## src/rtl/bus65_initiator_if.sv

```systemverilog
// 65C816-style bus pins between the bus-cycle initiator (master) and the
// memory-map responders: address decode, ROM, SRAM controller, ACIA (slave).
interface bus65_initiator_if;
  logic        phi2;
  logic [15:0] ab;
  logic [7:0]  db_o;
  logic        db_oe;
  logic [7:0]  db_i;
  logic        rwb;
  logic        vpa;
  logic        vda;
  logic        rdy;

  modport master (output phi2, ab, db_o, db_oe, rwb, vpa, vda, input db_i, rdy);
  modport slave  (input phi2, ab, db_o, db_oe, rwb, vpa, vda, output db_i, rdy);
endinterface

```

## src/rtl/bus65_initiator.sv

```systemverilog
// Bus-cycle initiator: turns valid/ready requests into 65C816-style PHI2 bus
// cycles with bank/data multiplexing and RDY wait states; one-clk response pulse.
module bus65_initiator #(
  parameter int PHI_LO = 2,
  parameter int PHI_HI = 2
) (
  input  logic              clk,
  input  logic              resb,
  input  logic              req_valid,
  output logic              req_ready,
  input  logic [23:0]       req_addr,
  input  logic              req_rwb,
  input  logic [7:0]        req_wdata,
  input  logic              req_vpa,
  input  logic              req_vda,
  output logic              rsp_valid,
  output logic [7:0]        rsp_rdata,
  output logic              busy,
  bus65_initiator_if.master bus
);

  localparam int P  = PHI_LO + PHI_HI;
  localparam int CW = $clog2(P);
  localparam logic [CW-1:0] PH_LAST = CW'(P - 1);
  localparam logic [CW-1:0] PH_RISE = CW'(PHI_LO);

  typedef enum logic [1:0] {S_IDLE, S_ACTIVE, S_WAIT} state_t;

  typedef struct packed {
    logic [23:0] addr;
    logic        rwb;
    logic [7:0]  wdata;
    logic        vpa;
    logic        vda;
  } req_t;

  state_t        state, state_nxt;
  logic [CW-1:0] ph_cnt, ph_nxt;
  logic          boundary, phi2_rise;
  logic          accept, load, complete;
  logic          slot_full, slot_full_nxt;
  req_t          slot, cyc, cyc_nxt, req_in;

  assign req_in    = {req_addr, req_rwb, req_wdata, req_vpa, req_vda};
  assign accept    = req_valid && req_ready;
  assign boundary  = (ph_cnt == PH_LAST);
  assign ph_nxt    = boundary ? '0 : ph_cnt + CW'(1);
  assign phi2_rise = (ph_nxt == PH_RISE);
  assign busy      = (state != S_IDLE) || slot_full;

  // At a boundary a stalled cycle repeats; otherwise the slot (if full) starts.
  always_comb begin
    // NOTE: defaults first so no branch leaves a signal unassigned (no latches).
    state_nxt     = state;
    load          = 1'b0;
    complete      = 1'b0;
    cyc_nxt       = cyc;
    if (boundary) begin
      if (state != S_IDLE && !bus.rdy) begin
        state_nxt = S_WAIT;
      end else begin
        complete = (state != S_IDLE);
        if (slot_full) begin
          load      = 1'b1;
          cyc_nxt   = slot;
          state_nxt = S_ACTIVE;
        end else begin
          state_nxt = S_IDLE;
        end
      end
    end
    slot_full_nxt = (slot_full && !load) || accept;
  end

  // NOTE: sequential state uses non-blocking assignments only.
  always_ff @(posedge clk) begin
    if (!resb) state <= S_IDLE;
    else       state <= state_nxt;
  end

  always_ff @(posedge clk) begin
    if (!resb) begin
      ph_cnt    <= '0;
      bus.phi2  <= 1'b0;
      slot_full <= 1'b0;
      slot      <= '0;
      cyc       <= '0;
      req_ready <= 1'b0;
      rsp_valid <= 1'b0;
      rsp_rdata <= '0;
      bus.ab    <= '0;
      bus.db_o  <= '0;
      bus.db_oe <= 1'b0;
      bus.rwb   <= 1'b1;
      bus.vpa   <= 1'b0;
      bus.vda   <= 1'b0;
    end else begin
      ph_cnt    <= ph_nxt;
      bus.phi2  <= (ph_nxt >= PH_RISE);
      slot_full <= slot_full_nxt;
      req_ready <= !slot_full_nxt;
      if (accept) slot <= req_in;
      cyc       <= cyc_nxt;
      rsp_valid <= complete;
      if (complete && cyc.rwb) rsp_rdata <= bus.db_i;

      // Low phase presents address and bank; high phase swaps in write data
      // or releases the data bus for a read. ab/rwb/vpa/vda hold all period.
      if (boundary) begin
        if (state_nxt != S_IDLE) begin
          bus.ab    <= cyc_nxt.addr[15:0];
          bus.db_o  <= cyc_nxt.addr[23:16];
          bus.db_oe <= 1'b1;
          bus.rwb   <= cyc_nxt.rwb;
          bus.vpa   <= cyc_nxt.vpa;
          bus.vda   <= cyc_nxt.vda;
        end else begin
          bus.db_oe <= 1'b0;
          bus.rwb   <= 1'b1;
          bus.vpa   <= 1'b0;
          bus.vda   <= 1'b0;
        end
      end else if (phi2_rise && state != S_IDLE) begin
        if (cyc.rwb) bus.db_oe <= 1'b0;
        else         bus.db_o  <= cyc.wdata;
      end
    end
  end

endmodule

```

## src/flat_wrapper.sv

```systemverilog
// flat-port wrapper written by rule: the top's interface ports become plain ports
module bus65_initiator_flat 
#(
  parameter int PHI_LO = 2,
  parameter int PHI_HI = 2
)
  (clk, resb, req_valid, req_ready, req_addr, req_rwb, req_wdata, req_vpa, req_vda, rsp_valid, rsp_rdata, busy, bus_phi2, bus_ab, bus_db_o, bus_db_oe, bus_rwb, bus_vpa, bus_vda, bus_db_i, bus_rdy);
  bus65_initiator_if bus_i ();
  input  logic clk;
  input  logic resb;
  input  logic req_valid;
  output logic req_ready;
  input  logic [23:0] req_addr;
  input  logic req_rwb;
  input  logic [7:0] req_wdata;
  input  logic req_vpa;
  input  logic req_vda;
  output logic rsp_valid;
  output logic [7:0] rsp_rdata;
  output logic busy;
  output wire logic [$bits(bus_i.phi2)-1:0] bus_phi2;
  output wire logic [$bits(bus_i.ab)-1:0] bus_ab;
  output wire logic [$bits(bus_i.db_o)-1:0] bus_db_o;
  output wire logic [$bits(bus_i.db_oe)-1:0] bus_db_oe;
  output wire logic [$bits(bus_i.rwb)-1:0] bus_rwb;
  output wire logic [$bits(bus_i.vpa)-1:0] bus_vpa;
  output wire logic [$bits(bus_i.vda)-1:0] bus_vda;
  input wire logic [$bits(bus_i.db_i)-1:0] bus_db_i;
  input wire logic [$bits(bus_i.rdy)-1:0] bus_rdy;
  assign bus_phi2 = bus_i.phi2;
  assign bus_ab = bus_i.ab;
  assign bus_db_o = bus_i.db_o;
  assign bus_db_oe = bus_i.db_oe;
  assign bus_rwb = bus_i.rwb;
  assign bus_vpa = bus_i.vpa;
  assign bus_vda = bus_i.vda;
  assign bus_i.db_i = bus_db_i;
  assign bus_i.rdy = bus_rdy;
  bus65_initiator #(.PHI_LO(PHI_LO), .PHI_HI(PHI_HI)) u_core (.clk(clk), .resb(resb), .req_valid(req_valid), .req_ready(req_ready), .req_addr(req_addr), .req_rwb(req_rwb), .req_wdata(req_wdata), .req_vpa(req_vpa), .req_vda(req_vda), .rsp_valid(rsp_valid), .rsp_rdata(rsp_rdata), .busy(busy), .bus(bus_i));
endmodule
```

## config.mk

```make
export PLATFORM = asap7
export DESIGN_NAME = bus65_initiator_flat
export DESIGN_NICKNAME = d
export VERILOG_FILES = /design/src/rtl/bus65_initiator_if.sv /design/src/rtl/bus65_initiator.sv /design/src/flat_wrapper.sv
export SDC_FILE = /design/constraint.sdc
export NUM_CORES = 1
export LEC_CHECK = 0
export ABC_AREA = 0
export ABC_CLOCK_PERIOD_IN_PS = 365
export BUFFER_PORTS_ARGS = -buffer_cell BUFx4_ASAP7_75t_R
export CAP_MARGIN = 40
export CELL_PAD_IN_SITES_DETAIL_PLACEMENT = 1
export CELL_PAD_IN_SITES_GLOBAL_PLACEMENT = 2
export CORE_MARGIN = 1
export CORE_UTILIZATION = 25
export CORNER = TC
export DETAILED_ROUTE_END_ITERATION = 16
export PLACE_DENSITY_LB_ADDON = 0.08
export SYNTH_ARGS = -nofsm -noshare
export SYNTH_HDL_FRONTEND = slang
export SYNTH_SLANG_ARGS = --single-unit
```

## constraint.sdc

```tcl
# times in ps, capacitances in fF
create_clock -name clk -period 365 [get_ports clk]
set_clock_uncertainty 10 [all_clocks]
set_input_delay 36.5 -clock clk [delete_from_list [all_inputs] [get_ports clk]]
set_output_delay 36.5 -clock clk [all_outputs]
set_load 5 [all_outputs]
```

## asap7_excerpts/config.mk

```make
# Some lines of asap7/config.mk
# A value set with ?= is a default, which the design's own settings replace.
export DONT_USE_CELLS          = *x1p*_ASAP7* *xp*_ASAP7*
export DONT_USE_CELLS          += SDF* ICG*
export IO_PLACER_H             ?= M4
export IO_PLACER_V             ?= M5
export PLACE_DENSITY ?= 0.60
export MIN_ROUTING_LAYER       ?= M2
export MIN_CLK_ROUTING_LAYER   ?= M4
export MAX_ROUTING_LAYER       ?= M7
```

## asap7_excerpts/tech.lef

```lef
# Some lines of asap7/lef/asap7_tech_1x_201209.lef
LAYER M2
  TYPE ROUTING ;
  DIRECTION HORIZONTAL ;
  WIDTH 0.018 ;
  PITCH 0.045 0.036 ;
END M2
LAYER M3
  TYPE ROUTING ;
  DIRECTION VERTICAL ;
  PITCH 0.036 ;
  WIDTH 0.018 ;
END M3
LAYER M4
  TYPE ROUTING ;
  DIRECTION HORIZONTAL ;
  PITCH 0.048 ;
  WIDTH 0.024 ;
END M4
LAYER M5
  TYPE ROUTING ;
  DIRECTION VERTICAL ;
  PITCH 0.048 ;
  WIDTH 0.024 ;
END M5
LAYER M6
  TYPE ROUTING ;
  DIRECTION HORIZONTAL ;
  PITCH 0.064 ;
  WIDTH 0.032 ;
END M6
LAYER M7
  TYPE ROUTING ;
  DIRECTION VERTICAL ;
  PITCH 0.064 ;
  WIDTH 0.032 ;
  TYPE ROUTING ;
  DIRECTION VERTICAL ;
END M7
# Some lines of asap7/lef/asap7sc7p5t_28_R_1x_220121a.lef
SITE asap7sc7p5t
  CLASS CORE ;
  SIZE 0.054 BY 0.270 ;
END asap7sc7p5t
```

## asap7_excerpts/setRC.tcl

```tcl
# Some lines of asap7/setRC.tcl
# Resistance in kohm and capacitance in fF, per um of wire. Final timing uses extracted values instead.
set_layer_rc -layer M2 -resistance 4.62311E-02 -capacitance 1.84542E-01
set_layer_rc -layer M3 -resistance 3.63251E-02 -capacitance 1.53955E-01
set_layer_rc -layer M4 -resistance 2.03083E-02 -capacitance 1.89434E-01
set_layer_rc -layer M5 -resistance 1.93005E-02 -capacitance 1.71593E-01
set_layer_rc -layer M6 -resistance 1.18619E-02 -capacitance 1.76146E-01
set_layer_rc -layer M7 -resistance 1.25311E-02 -capacitance 1.47030E-01
set_wire_rc -signal -resistance 3.23151E-02 -capacitance 1.73323E-01
set_wire_rc -clock -resistance 5.13971E-02 -capacitance 1.44549E-01
```

## asap7_excerpts/cells.lib

```liberty
/* Excerpt of the cell library that the flow read, with its values unchanged. Cells: for some kinds
   of gate, the type with the most total area after synthesis (run 1). Some cells of the worst setup
   path after layout (run 1) are included. Some of that path's arcs have their delay table, in full.
   Units and nominal conditions, the same in each file, are given once. Everything else is left out.
   */
/* asap7/lib/NLDM/asap7sc7p5t_INVBUF_RVT_TT_nldm_220122.lib.gz */
library (asap7sc7p5t_INVBUF_RVT_TT_nldm_211120) {
  delay_model : table_lookup;
  capacitive_load_unit (1,ff);
  leakage_power_unit : "1pW";
  time_unit : "1ps";
  voltage_unit : "1V";
  input_threshold_pct_fall : 50;
  input_threshold_pct_rise : 50;
  nom_temperature : 25;
  nom_voltage : 0.7;
  output_threshold_pct_fall : 50;
  output_threshold_pct_rise : 50;
  slew_lower_threshold_pct_fall : 10;
  slew_lower_threshold_pct_rise : 10;
  slew_upper_threshold_pct_fall : 90;
  slew_upper_threshold_pct_rise : 90;
  operating_conditions (PVT_0P7V_25C) {
    process : 1;
    temperature : 25;
    voltage : 0.7;
  }
  lu_table_template (delay_template_7x7_x1) {
    variable_1 : input_net_transition;
    variable_2 : total_output_net_capacitance;
  }
  cell (BUFx4_ASAP7_75t_R) {
    area : 0.10206;
    pin (Y) {
      direction : output;
      function : "A";
      timing () {
        related_pin : "A";
        timing_sense : positive_unate;
        timing_type : combinational;
        cell_fall (delay_template_7x7_x1) {
          index_1 ("5, 10, 20, 40, 80, 160, 320");
          index_2 ("2.88, 5.76, 11.52, 23.04, 46.08, 92.16, 184.32");
          values ( \
            "26.2343, 29.8807, 35.8191, 46.0612, 65.2762, 102.994, 178.149", \
            "27.8941, 31.5193, 37.4587, 47.7371, 66.9636, 104.715, 179.896", \
            "31.4725, 35.1102, 41.0524, 51.3385, 70.5737, 108.308, 183.491", \
            "38.9116, 42.5448, 48.4766, 58.6905, 77.8623, 115.406, 190.55", \
            "50.9699, 54.8296, 60.9802, 71.3553, 90.5755, 128.231, 203.381", \
            "67.451, 71.7564, 78.3801, 89.2315, 108.58, 146.122, 221.033", \
            "89.6679, 94.5543, 101.947, 113.531, 133.21, 170.792, 245.969" \
          );
        }
      }
    }
    pin (A) {
      direction : input;
      capacitance : 0.538751;
    }
  }
  cell (INVx1_ASAP7_75t_R) {
    area : 0.04374;
    leakage_power () {
      value : 51.1588;
    }
    pin (Y) {
      direction : output;
      function : "!A";
      timing () {
        related_pin : "A";
        timing_sense : negative_unate;
        timing_type : combinational;
        cell_fall (delay_template_7x7_x1) {
          index_1 ("5, 10, 20, 40, 80, 160, 320");
          index_2 ("0.72, 1.44, 2.88, 5.76, 11.52, 23.04, 46.08");
          values ( \
            "6.00518, 8.39622, 13.0781, 22.4237, 41.1426, 78.379, 153.031", \
            "7.71302, 10.1596, 14.8368, 24.1492, 42.761, 80.0613, 154.617", \
            "10.1061, 13.3743, 18.4017, 27.697, 46.399, 83.5346, 158.105", \
            "13.269, 17.8226, 24.5832, 35.049, 53.655, 90.7296, 165.181", \
            "17.3575, 23.7179, 33.1966, 47.1425, 68.0362, 105.158, 179.514", \
            "22.5185, 31.2389, 44.3655, 63.7283, 92.1292, 134.491, 208.906", \
            "28.6074, 40.4989, 58.5851, 85.3283, 124.678, 182.428, 267.697" \
          );
        }
      }
    }
    pin (A) {
      direction : input;
      capacitance : 0.619928;
    }
  }
}
/* asap7/lib/NLDM/asap7sc7p5t_OA_RVT_TT_nldm_211120.lib.gz */
library (asap7sc7p5t_OA_RVT_TT_nldm_211120) {
  cell (OA211x2_ASAP7_75t_R) {
    area : 0.11664;
    leakage_power () {
      value : 158.446;
    }
    pin (Y) {
      direction : output;
      function : "(A1 * B * C) + (A2 * B * C)";
    }
    pin (A1) {
      direction : input;
      capacitance : 0.488092;
    }
    pin (A2) {
      direction : input;
      capacitance : 0.516908;
    }
    pin (B) {
      direction : input;
      capacitance : 0.393812;
    }
    pin (C) {
      direction : input;
      capacitance : 0.404454;
    }
  }
}
/* asap7/lib/NLDM/asap7sc7p5t_SEQ_RVT_TT_nldm_220123.lib */
library (asap7sc7p5t_SEQ_RVT_TT_nldm_220123) {
  lu_table_template (delay_template_7x7) {
    variable_1 : input_net_transition;
    variable_2 : total_output_net_capacitance;
  }
  cell (DFFHQNx1_ASAP7_75t_R) {
    area : 0.2916;
    leakage_power () {
      value : 229.737;
    }
    pin (QN) {
      direction : output;
      function : "IQN";
      timing () {
        related_pin : "CLK";
        timing_sense : non_unate;
        timing_type : rising_edge;
        cell_rise (delay_template_7x7) {
          index_1 ("5, 10, 20, 40, 80, 160, 320");
          index_2 ("0.72, 1.44, 2.88, 5.76, 11.52, 23.04, 46.08");
          values ( \
            "46.8856, 51.7585, 59.6949, 73.0025, 96.6372, 142.289, 233.065", \
            "48.6113, 53.4897, 61.4278, 74.7336, 98.3684, 144.016, 234.801", \
            "51.8696, 56.7494, 64.6866, 77.9935, 101.628, 147.28, 238.056", \
            "57.2704, 62.1524, 70.0953, 83.3979, 107.046, 152.682, 243.462", \
            "64.7174, 69.5804, 77.5282, 90.8352, 114.478, 160.117, 250.894", \
            "74.8327, 79.7006, 87.6505, 100.964, 124.6, 170.263, 261.046", \
            "88.0252, 92.9301, 100.866, 114.184, 137.832, 183.475, 274.383" \
          );
        }
      }
    }
    pin (CLK) {
      direction : input;
      capacitance : 0.474736;
    }
    pin (D) {
      direction : input;
      capacitance : 0.558822;
    }
    ff (IQN,IQNN) {
      clocked_on : "CLK";
      next_state : "!D";
    }
  }
}
/* asap7/lib/NLDM/asap7sc7p5t_SIMPLE_RVT_TT_nldm_211120.lib.gz */
library (asap7sc7p5t_SIMPLE_RVT_TT_nldm_211120) {
  cell (NAND2x1_ASAP7_75t_R) {
    area : 0.08748;
    leakage_power () {
      value : 91.2355;
    }
    pin (Y) {
      direction : output;
      function : "(!A) + (!B)";
    }
    pin (A) {
      direction : input;
      capacitance : 0.990183;
    }
    pin (B) {
      direction : input;
      capacitance : 0.990331;
    }
  }
}
```

Word level (Yosys, flattened, before mapping):

Cells that the tools add are included.

* bits in registers: 114
* input bits: 47
* output and inout bits: 40

* bitwise gates (word level): 1
* equal/unequal tests: 4
* add/subtract/negate cells: 1
* reductions and logical operators: 18
* order comparisons: 1
* mux-type cells: 23

Operators by type and width (count)
* $mux 35: 3
* $mux 8: 4
* $mux 1: 13
* $reduce_bool 2->1: 4
* $mux 2: 3
* $reduce_and 3->1: 2
* $logic_and 1x1->1: 5
* $eq 2x2->1 const B: 2
* $reduce_and 2->1: 2
* $logic_not 1->1: 3
* $add 2x1->2 const B: 1
* $ge 2x2->1 const B: 1
* $logic_or 1x1->1: 2
* $ne 2x1->1 const B: 1
* $ne 2x2->1 const B: 1
* $not 1->1: 1

Depth between registers and ports, before layout:

Gate-level depths: netlist (run 1).

* depth after elaboration: 8
* mapped depth: 7
* mapped depth without buffers: 4

Worst setup path before layout (run 1):

OpenSTA, ideal clock, no wires.

* kind: register to register
* start: register u_core.ph_cnt[1]
* end: register u_core.rsp_rdata[6]
* path buffers: 3
* setup slack: 86.7 ps
* period minus slack after synthesis: 278.3 ps
* cell stages (with the launch flop): 8
* arrival time: 248.2 ps
* cell sequence: DFFHQNx1 -> OR2x2 -> BUFx3 -> OR4x1 -> BUFx3 -> BUFx3 -> NAND2x1 -> OA211x2

* cells in the longest elaborated chain, start to end: 3

Ends and longest elaborated chain
* start, declared: RTL line bus65_initiator.sv:38 `logic [CW-1:0] ph_cnt, ph_nxt;`
* start signal, assigned: RTL line bus65_initiator.sv:98 `ph_cnt <= ph_nxt;`
* $eq 2x2->1: RTL line bus65_initiator.sv:46 `assign boundary = (ph_cnt == PH_LAST);`
* $mux 1: RTL line bus65_initiator.sv:58 `if (boundary) begin`
* $logic_and 1x1->1: RTL line bus65_initiator.sv:105 `if (complete && cyc.rwb) rsp_rdata <= bus.db_i;`
* end signal, assigned: RTL line bus65_initiator.sv:105
* end, declared: RTL line bus65_initiator.sv:17 `output logic [7:0] rsp_rdata,`

No other way between the ends.
A chain may end at the register's enable or synchronous reset.

Worst setup path after layout (run 1):

* start: register u_core.slot_full
* end: output port busy

* cells in the longest elaborated chain, start to end: 1

Ends and longest elaborated chain
* start, declared: RTL line bus65_initiator.sv:41 `logic slot_full, slot_full_nxt;`
* start signal, assigned: RTL line bus65_initiator.sv:100 `slot_full <= slot_full_nxt;`
* $logic_or 1x1->1: RTL line bus65_initiator.sv:49 `assign busy = (state != S_IDLE) || slot_full;`
* end, declared: RTL line flat_wrapper.sv:20 `output logic busy;`

No other way between the ends.

The excerpt's cells in the synthesized netlist (run 1):

Instances and area
* DFFHQNx1: count 113, area of all instances 32.951 um2
* OA211x2: count 69, area of all instances 8.048 um2
* NAND2x1: count 67, area of all instances 5.861 um2
* INVx1: count 63, area of all instances 2.756 um2
* other types (18): count 195, area of all instances 18.939 um2
* total: count 507, area of all instances 68.555 um2

Worst setup path after layout (run 1), arc by arc:

Loads are pin plus wire capacitance. Wire resistance can move a delay away from a plain table lookup.

* kind: register to output
* clock arrival at the launching flip-flop: 81.6 ps

Arc by arc
* DFFHQNx1: pins CLK -> QN, edges rise -> rise, input wire delay 0.0 ps, input slew 13.9 ps, fanout 5, load capacitance 4.59 fF, arc delay 70.4 ps, output arrival 152.0 ps
* BUFx3: pins A -> Y, edges rise -> rise, input wire delay 0.3 ps, input slew 53.3 ps, fanout 10, load capacitance 8.34 fF, arc delay 37.5 ps, output arrival 189.8 ps
* AND3x1: pins C -> Y, edges rise -> rise, input wire delay 0.2 ps, input slew 31.0 ps, fanout 2, load capacitance 2.06 fF, arc delay 34.1 ps, output arrival 224.1 ps
* INVx1: pins A -> Y, edges rise -> fall, input wire delay 0.2 ps, input slew 25.3 ps, fanout 1, load capacitance 0.58 fF, arc delay 10.2 ps, output arrival 234.5 ps
* BUFx4: pins A -> Y, edges fall -> fall, input wire delay 0.0 ps, input slew 10.3 ps, fanout 1, load capacitance 5.17 fF, arc delay 30.7 ps, output arrival 265.2 ps

* arrival time: 265.7 ps
* data required time: 318.5 ps
* setup slack: 52.8 ps

==> impl_metrics.csv, run 1 <==
group,metric,value,unit
placement,place_congestion,0.514,
synth,synth_seq_cells,113,
final_layout,n_antenna_cell,0,
drt,top_layer_used,"M5",
synth,synth_seq_area_share,48.1,%
synth,ys_top_cells_by_count,"113 x DFFHQNx1, 69 x OA211x2, 67 x NAND2x1, 63 x INVx1, 34 x BUFx2",
die,io_pins,87,
sta,setup_ws,52.8,ps
drt,drtIter0Drc,103,
clock_network,cts_sinks,113,
grt,gr-usage-all-layers,5.83,%
drt,wl_m3,700,um
sta,post-route-period-util,85.5,%
drt,wl,1570,um
power_and_ir_drop,p_leak,91.9,nW
placement,dp_hpwl,998,um
sta,final-max-slew-violation-count,0,
drt,wl_m2,710,um
power_and_ir_drop,vdd_drop_max,3.15,mV
critical_path,cp_slowest_stage_delay,70,ps
clock_network,cts-resized-gates,0,
power_and_ir_drop,swShare,22.7,%
job,maxCapViolCount,0,
clock_network,cts_tree,"done",
synth,synth_cells,507,
power_and_ir_drop,combPwrFrac,10.1,%
clock_network,hold_buffers,88,
critical_path,cp-end-kind,"primary output",
drt,dr_total_vias,4948,
drt,wl_m4,96,um
placement,io_buffer_count,86,
synth,yosys.cell_types.count,22,
drt,detail_route.first_pass.iterations,3,
synth,yosysMostFrequentCell,"DFFHQNx1",
final_layout,drive_gt1_share,49.9,%
critical_path,arrival,266,ps
sta,worstMarginPinSlew,150,ps
critical_path,crit_required,319,ps
drt,vias_per_cell,6.16,
sta,setup_tns,0,ps
drt,antenna_left,0,
final_layout,finalCoreUtilization,33.5,%
sta,setup_viol,0,
drt,drc_errors,0,
critical_path,cp_cell_sequence,"BUFx3 -> AND3x1 -> INVx1 -> BUFx4",
final_layout,syn_to_final_growth,33.0,%
synth,yosysWarningCount,1,
clock_network,clockBufferDepth,2,
clock_network,cts-htree-levels,4,
power_and_ir_drop,p_sw,0.229,mW
die,core_area,272,um^2
synth,synth_top_area_share,48.1,%
sta,rsz0062_at_grt,"false",
synth,yosysTopAreaCell,"DFFHQNx1",
placement,post-place-ws,51.3,ps
sta,maxSlewHeadroom,53.3,%
critical_path,crit_buf_inv,3,
synth,syn-num-nets,554,
power_and_ir_drop,power.density,11000,nW/um^2
die,row_count,61,
critical_path,cp_top_family,"buffers and inverters",
critical_path,cp_slowest_cell,"DFFHQNx1",
synth,syn-cell-area,68.6,um^2
clock_network,postCtsSetupBuffers,0,
grt,grt_overflow,0,
power_and_ir_drop,clkPwrFrac,50.1,%
grt,grt_pass1_vias,5010,
outcome,run_status,"complete, no violations",
critical_path,worstSetupPathType,"flip-flop to primary output",
power_and_ir_drop,power_frac_seq,39.8,%
power_and_ir_drop,p_int,0.778,mW
synth,synth_ff_type,"DFFHQNx1",
grt,grt_start_max_net_pins,56,
critical_path,path_max_fanout,10,
die,die_y,18.6,um
clock_network,root_buffer,"BUFx4",
sta,period_needed,312,ps
sta,fmax,3200,MHz
die,start_util,25.2,%
critical_path,startpoint_type,"flip-flop",
grt,grt_pass1_wl,2540,um
die,die_area,344,um^2
die,fp.dieW,18.6,um
clock_network,path_clk_slew,14,ps
hold_path,hp-class,"primary input to flip-flop",
synth,async_flop_share,0,%
final_layout,fin_nets,715,
clock_network,clk_latency,82,ps
synth,ys_top_cells_by_area,"DFFHQNx1 48%, OA211x2 12%, NAND2x1 8.5%",
synth,syn-mean-instance-area,0.135,um^2
clock_network,cts_buffers,17,
drt,wl_per_cell,1.95,um
sta,hold_viol_final,0,
[power by group through the flow]
| stage | registers, mW | logic (mW) | clock network, mW |
|---|---|---|---|
| after CTS | 0.401 | 0.103 | 0.513 |
| after global placement | 0.412 | 0.0866 | 0 |
| after global routing | 0.401 | 0.108 | 0.525 |
| after floorplan | 0.409 | 0.0629 | 0 |
| after detailed placement | 0.412 | 0.0866 | 0 |
| final | 0.400 | 0.101 | 0.505 |
[worst paths after layout]
kind	startpoint	end	slack [ps]	cells after the start
setup / recovery	u_core.slot_full	busy	53	4
hold / removal	resb	u_core.rsp_valid	6	2
setup reg to reg	u_core.ph_cnt[1]	u_core.rsp_rdata[4]	53	4
hold reg to reg	u_core.bus.db_o[5]	u_core.bus.db_o[5]	58	2
[state kept, by name, summed over array words and instances, names as in the netlist]
signal,count
u_core.req_ready,1
u_core.state,2
u_core.bus.db_o,8
u_core.bus.db_oe,1
u_core.bus.rwb,1
u_core.slot,35
u_core.ph_cnt,2
u_core.rsp_valid,1
u_core.slot_full,1
u_core.rsp_rdata,8
u_core.cyc,35
u_core.bus.ab,16
u_core.bus.vda,1
u_core.bus.vpa,1
[cells by family after synthesis]
logic type | count (synthesis) | synth area share [%]
XOR/XNOR | 1 | 0.234
AO/OA/AOI/OAI | 152 | 25.2
buffers and inverters | 105 | 8.91
flip-flops | 113 | 48.1
AND/OR/NAND/NOR | 136 | 17.6
[per-layer routing]
| metal | vias to the layer above | GRT usage [%] |
|---|---|---|
| M7 | - | 0 |
| M6 | 0 | 0 |
| M5 | 0 | 1.99 |
| M4 | 61 | 2.24 |
| M3 | 202 | 10.8 |
| M2 | 2652 | 13.7 |
| M1 | 2033 | - |
[stage by stage]
step	power, mW	area (um^2)	instances	hold slack, ps
2_1_floorplan	0.472	68.6	507	28.6
3_3_place_gp	0.498	78.5	683	58.1
3_5_place_dp	0.498	78.5	683	58.1
4_1_cts	1.02	91.2	803	3.02
5_1_grt	1.03	91.2	803	1.44
6_report	1.01	91.2	803	6.16
[worst reg2reg max path: stages, from the launching register on]
cell and delay (ps):
DFFHQNx1 75, OR2x2 53, OR4x1 91, NAND2x1 38
OA211x2 31
[cells in the final DEF, fill, tap and decap left out, types with 2 or more instances in the layout]
cell type  instances
AND2x2            23
AND3x1            18
AO21x1            22
AO32x1             2
AOI211x1           9
AOI21x1           19
BUFx10            17
BUFx2             89
BUFx24             4
BUFx3              8
BUFx4             87
BUFx4f             2
BUFx6f             2
DFFHQNx1         113
INVx1             63
INVx3              4
INVx5              2
NAND2x1           67
NOR2x1             6
OA211x2           69
OA21x2            29
OR3x1             11
OR4x1              9
[cell type report]
class                   instances  area (um^2)
clock buffers                  25         5.63
clock inverters                 7        0.612
fillers                      1534          181
inverters                      63         2.76
multi-input cells             289         29.5
flip-flops and latches        113         33.0
well taps                     122         3.56
repair buffers                184         16.2
Power figures use the tool's default switching activity.
==> inputs of run 2 (changes only) <==
Settings changed: CTS_CLUSTER_SIZE set to 28, PLACE_DENSITY set to 0.6, PLACE_DENSITY_LB_ADDON 0.08 to not set, TNS_END_PERCENT set to 10.
==> impl_metrics.csv, run 2 (synthesis results as in run 1) <==
group,metric,value,unit
clock_network,clockBufferDepth,2,
placement,post-place-ws,69.1,ps
final_layout,final_common_cell,"DFFHQNx1",
final_layout,final_cell_mix,"113 x DFFHQNx1, 92 x BUFx2, 87 x BUFx4",
drt,dr_total_vias,5003,
final_layout,drive_gt1_share,49.8,%
critical_path,reg2reg_from,"u_core.ph_cnt[1]",
critical_path,startpoint,"u_core.ph_cnt[1]",
power_and_ir_drop,p_leak,90.3,nW
sta,fmax,3410,MHz
clock_network,cts-resized-gates,0,
critical_path,cp-end-kind,"flip-flop",
die,fp.dieW,18.6,um
final_layout,finalCoreUtilization,33.1,%
power_and_ir_drop,finalPower,0.930,mW
critical_path,worstSetupPathType,"flip-flop to flip-flop",
placement,place_area,78.6,um^2
grt,grt_pass1_vias,5072,
sta,period_needed,293,ps
power_and_ir_drop,power.density,10300,nW/um^2
critical_path,path_max_fanout,16,
sta,maxSlewHeadroom,54.0,%
sta,final-max-slew-violation-count,0,
drt,vias_per_cell,6.25,
grt,grt_pass1_wl,2490,um
clock_network,root_buffer,"BUFx4",
job,maxCapViolCount,0,
hold_path,hp-class,"primary input to flip-flop",
die,die_y,18.6,um
final_layout,nFillCells,1521,
critical_path,crit_required,422,ps
clock_network,cts-htree-levels,4,
clock_network,cts_buffers,17,
sta,hold_viol_final,0,
final_layout,stdcell_area,90.1,um^2
final_layout,n_antenna_cell,0,
drt,wl,1550,um
critical_path,startpoint_type,"flip-flop",
clock_network,cts_sinks,113,
critical_path,arrival,350,ps
clock_network,clk_latency,82,ps
sta,setup_tns,0,ps
die,row_count,61,
die,core_area,272,um^2
drt,antenna_left,0,
clock_network,cts_tree,"done",
clock_network,path_clk_slew,13,ps
grt,grt_start_max_net_pins,77,
sta,setup_viol,0,
die,io_pins,87,
drt,drtIter0Drc,90,
final_layout,fin_nets,716,
placement,io_buffer_count,86,
sta,setup_ws,72.1,ps
grt,grt_overflow,0,
clock_network,postCtsSetupBuffers,0,
drt,drc_errors,0,
outcome,run_status,"complete, no violations",
final_layout,syn_to_final_growth,31.5,%
final_layout,largestRegisters,"u_core.cyc: 35 flops, u_core.slot: 35 flops, u_core.bus.ab: 16 flops",
grt,gr-usage-all-layers,5.66,%
hold_path,hp-start,"req_valid",
power_and_ir_drop,vdd_drop_max,2.83,mV
die,die_area,344,um^2
drt,wl_per_cell,1.93,um
drt,detail_route.first_pass.iterations,2,
sta,rsz0062_at_grt,"false",
placement,dp_hpwl,1020,um
die,start_util,25.2,%
placement,place_congestion,0.524,
sta,worstMarginPinSlew,147,ps
sta,post-route-period-util,80.2,%
[run 2: cell types whose count changed in the layout (fill, tap and decap cells not counted)]
cell    delta
BUFx10     +3
BUFx2      +3
BUFx24     -3
BUFx3      +2
BUFx4f     -1
BUFx6f     -1
INVx3      -2
INVx5      -2
INVx6      -1
[run 2: cell type report]
type / count / area, um^2 / share of cell area [%]
sequential: 113 / 33.0 / 36.6
multi-input combinational: 289 / 29.5 / 32.7
timing repair buffer: 185 / 16.2 / 18.0
clock buffer: 27 / 5.03 / 5.58
tap: 122 / 3.56 / 3.95
inverter: 63 / 2.76 / 3.06
clock inverter: 2 / 0.146 / 0.162
[run 2: critical path: stages, from the launching register on]
cell and delay, ps:
DFFHQNx1 70, OR2x2 44, OR4x1 88, NAND2x1 27
OA211x2 30
[run 2: final timing paths]
check,end,slack (ps),depth (start not counted)
max,u_core.rsp_rdata[4],72,4
min,u_core.slot[0],8,3
max reg2reg,u_core.rsp_rdata[4],72,4
min reg2reg,u_core.bus.vda,57,2
[run 2: what timing repair did]
item | 4_1_cts | 5_1_grt
setup endpoints to repair | 0 | 0
hold endpoints to repair | 44 | 9
hold buffers | 79 | 9
[run 2: per-layer routing]
metal  part of all wire [%]  track usage [%]  routed length [um]  up-vias
M7                        0                0                   0        -
M6                        0                0                   0        0
M5                      3.6             1.92                  56        0
M4                      5.4             1.97                  83       65
M3                       46             10.8                 719      195
M2                       45             13.1                 689     2711
M1                        -                -                   -     2032
[run 2: stage by stage]
step | cells | hold slack, ps
after floorplan | 507 | 28.6
after global placement | 684 | 58.3
after detailed placement | 684 | 57.7
after CTS | 792 | 0.220
after global routing | 801 | 3.10
final | 801 | 7.89
[run 2: power by group]
part	total, mW	internal (mW)	switching [mW]
combinational	0.101	0.0554	0.0457
sequential	0.401	0.389	0.0115
clock	0.428	0.281	0.147
total	0.930	0.726	0.204
==> inputs of run 3 (changes only) <==
Settings changed: ABC_AREA 0 to 1, ABC_CLOCK_PERIOD_IN_PS 365 to 270.
Clock period 365 ps to 270 ps, I/O delays scaled along.
==> impl_metrics.csv, run 3 <==
group,metric,value,unit
placement,dpl.cell_count,697,
grt,grt_overflow,0,
critical_path,r2r_end,"u_core.cyc[22]",
drt,wl,1460,um
critical_path,r2r_cells,6,
die,row_count,60,
drt,drc_errors,0,
sta,fmax,3820,MHz
drt,wl_per_cell,1.76,um
synth,ys_top_cells_by_count,"113 x DFFHQNx1, 65 x NAND2x1, 58 x INVx1, 43 x AOI21x1, 38 x AO21x1",
hold_path,hold_path_end,"u_core.slot[7]",
critical_path,crit_required,328,ps
final_layout,instances_no_fill,832,
synth,synth_cells,508,
final_layout,largestRegisters,"u_core.cyc: 35 flops, u_core.slot: 35 flops, u_core.bus.ab: 16 flops",
clock_network,clk_latency,83,ps
placement,place_congestion,0.514,
clock_network,root_buffer,"BUFx4",
placement,place_area,79.7,um^2
grt,grt_pass1_wl,2410,um
sta,post-route-period-util,96.9,%
synth,synth_top_area_share,48.2,%
drt,dr_total_vias,4810,
hold_path,hp-start,"resb",
power_and_ir_drop,p_leak,91.7,nW
sta,maxSlewHeadroom,67.5,%
synth,synth_seq_cells,113,
clock_network,clockBufferDepth,2,
synth,synth_seq_area_share,48.2,%
placement,dp_hpwl,983,um
final_layout,stdcell_area,93.0,um^2
drt,vias_per_cell,5.78,
die,core_area,267,um^2
synth,synth_ff_type,"DFFHQNx1",
power_and_ir_drop,power.density,13900,nW/um^2
final_layout,final_common_cell,"DFFHQNx1",
sta,final-max-slew-violation-count,0,
synth,async_flop_share,0,%
final_layout,syn_to_final_growth,36.1,%
sta,setup_tns,0,ps
sta,worstMarginPinSlew,104,ps
critical_path,reg2reg_from,"u_core.ph_cnt[0]",
power_and_ir_drop,vdd_drop_max,5.94,mV
die,die_y,18.5,um
die,fp.dieW,18.5,um
synth,syn-num-nets,555,
sta,setup_ws,8.31,ps
grt,gr-usage-all-layers,5.46,%
clock_network,cts-htree-levels,4,
synth,syn-cell-area,68.4,um^2
critical_path,r2r_slack,8,ps
hold_path,hp-class,"primary input to flip-flop",
critical_path,arrival,319,ps
critical_path,path_max_fanout,22,
sta,period_needed,262,ps
synth,yosysMostFrequentCell,"DFFHQNx1",
synth,yosysWarningCount,1,
final_layout,finalCoreUtilization,34.9,%
grt,grt_start_max_net_pins,55,
sta,setup_viol,0,
job,maxCapViolCount,0,
drt,detail_route.first_pass.iterations,3,
synth,yosys.cell_types.count,18,
critical_path,cp-end-kind,"flip-flop",
power_and_ir_drop,finalPower,1.29,mW
final_layout,fin_nets,749,
final_layout,drive_gt1_share,43.5,%
clock_network,path_clk_slew,13,ps
drt,antenna_left,0,
clock_network,cts_buffers,17,
hold_path,hold_depth,3,
placement,io_buffer_count,86,
placement,post-place-ws,8.52,ps
clock_network,cts_tree,"done",
final_layout,final_cell_mix,"113 x DFFHQNx1, 106 x BUFx2, 86 x BUFx4",
sta,rsz0062_at_grt,"true",
outcome,run_status,"complete, no violations",
final_layout,n_antenna_cell,0,
synth,ys_top_cells_by_area,"DFFHQNx1 48%, NAND2x1 8.3%, AOI21x1 7.3%",
synth,syn-mean-instance-area,0.135,um^2
drt,drtIter0Drc,59,
clock_network,cts_sinks,113,
sta,hold_viol_final,0,
sta,fin_hold_ws,4.12,ps
die,die_area,344,um^2
critical_path,startpoint_type,"flip-flop",
synth,yosysTopAreaCell,"DFFHQNx1",
grt,grt_pass1_vias,5073,
die,start_util,25.6,%
die,io_pins,87,
critical_path,worstSetupPathType,"flip-flop to flip-flop",
## run 3: cell types whose count changed after synthesis, sizes merged, moves of 8 or more
cell	previous run	this run
OAI21	1	31
BUF	42	31
NOR2	6	35
OR4	9	0
AOI211	9	0
OR3	11	3
AO21	22	38
OA211	69	28
AOI21	19	43
## run 3: power breakdown
group          switching [mW]  leakage, nW  total (mW)  internal [mW]
Combinational          0.0674         58.7       0.146         0.0788
Clock                   0.198         8.03       0.607          0.409
Sequential             0.0118         25.0       0.538          0.526
Total                   0.278         91.7        1.29           1.01
## run 3: layout make-up
type | instances | area (um^2)
inverter | 59 | 2.64
fill | 1549 | 174
sequential | 113 | 33.0
multi-input combinational | 305 | 30.1
timing repair buffer | 206 | 18.3
tap | 120 | 3.50
clock buffer | 29 | 5.48
## run 3: metal layers
layer | global-route usage, % | vias up | routed length [um]
M7 | 0 | - | 0
M6 | 0 | 0 | 0
M5 | 2.12 | 0 | 58
M4 | 1.74 | 57 | 58
M3 | 10.9 | 130 | 718
M2 | 11.9 | 2580 | 627
M1 | - | 2043 | -
## run 3: critical path, cell delays in order (launching register included)
cell	delay [ps]
DFFHQNx1	67
NOR2x2	26
NAND2x1	22
NOR2x2	24
BUFx10	37
NAND2x1	25
AND3x1	28
## run 3: timing repair
action / in CTS / in global routing
endpoints found under the setup margin: 1 / 20
setup buffers: 1 / 0
hold buffers: 104 / 1
endpoints found under the hold margin: 45 / 1
gates resized for setup: 0 / 3
## run 3: worst max path at each step
stage	from	end	slack (ps)	depth (start not counted)
2_1_floorplan	u_core.ph_cnt[1]	u_core.bus.db_o[6]	12	7
3_3_place_gp	u_core.ph_cnt[0]	u_core.bus.ab[15]	16	7
3_5_place_dp	u_core.ph_cnt[0]	u_core.cyc[22]	9	6
4_1_cts	u_core.state[1]	busy	7	3
5_1_grt	u_core.ph_cnt[1]	u_core.bus.ab[14]	-3	8
6_report	u_core.ph_cnt[0]	u_core.cyc[22]	8	6
## run 3: logic make-up after synthesis
family	after synthesis	synth area share (%)
buffers and inverters	90	7.72
AO/OA/AOI/OAI	164	25.9
AND/OR/NAND/NOR	141	18.2
flip-flops	113	48.2
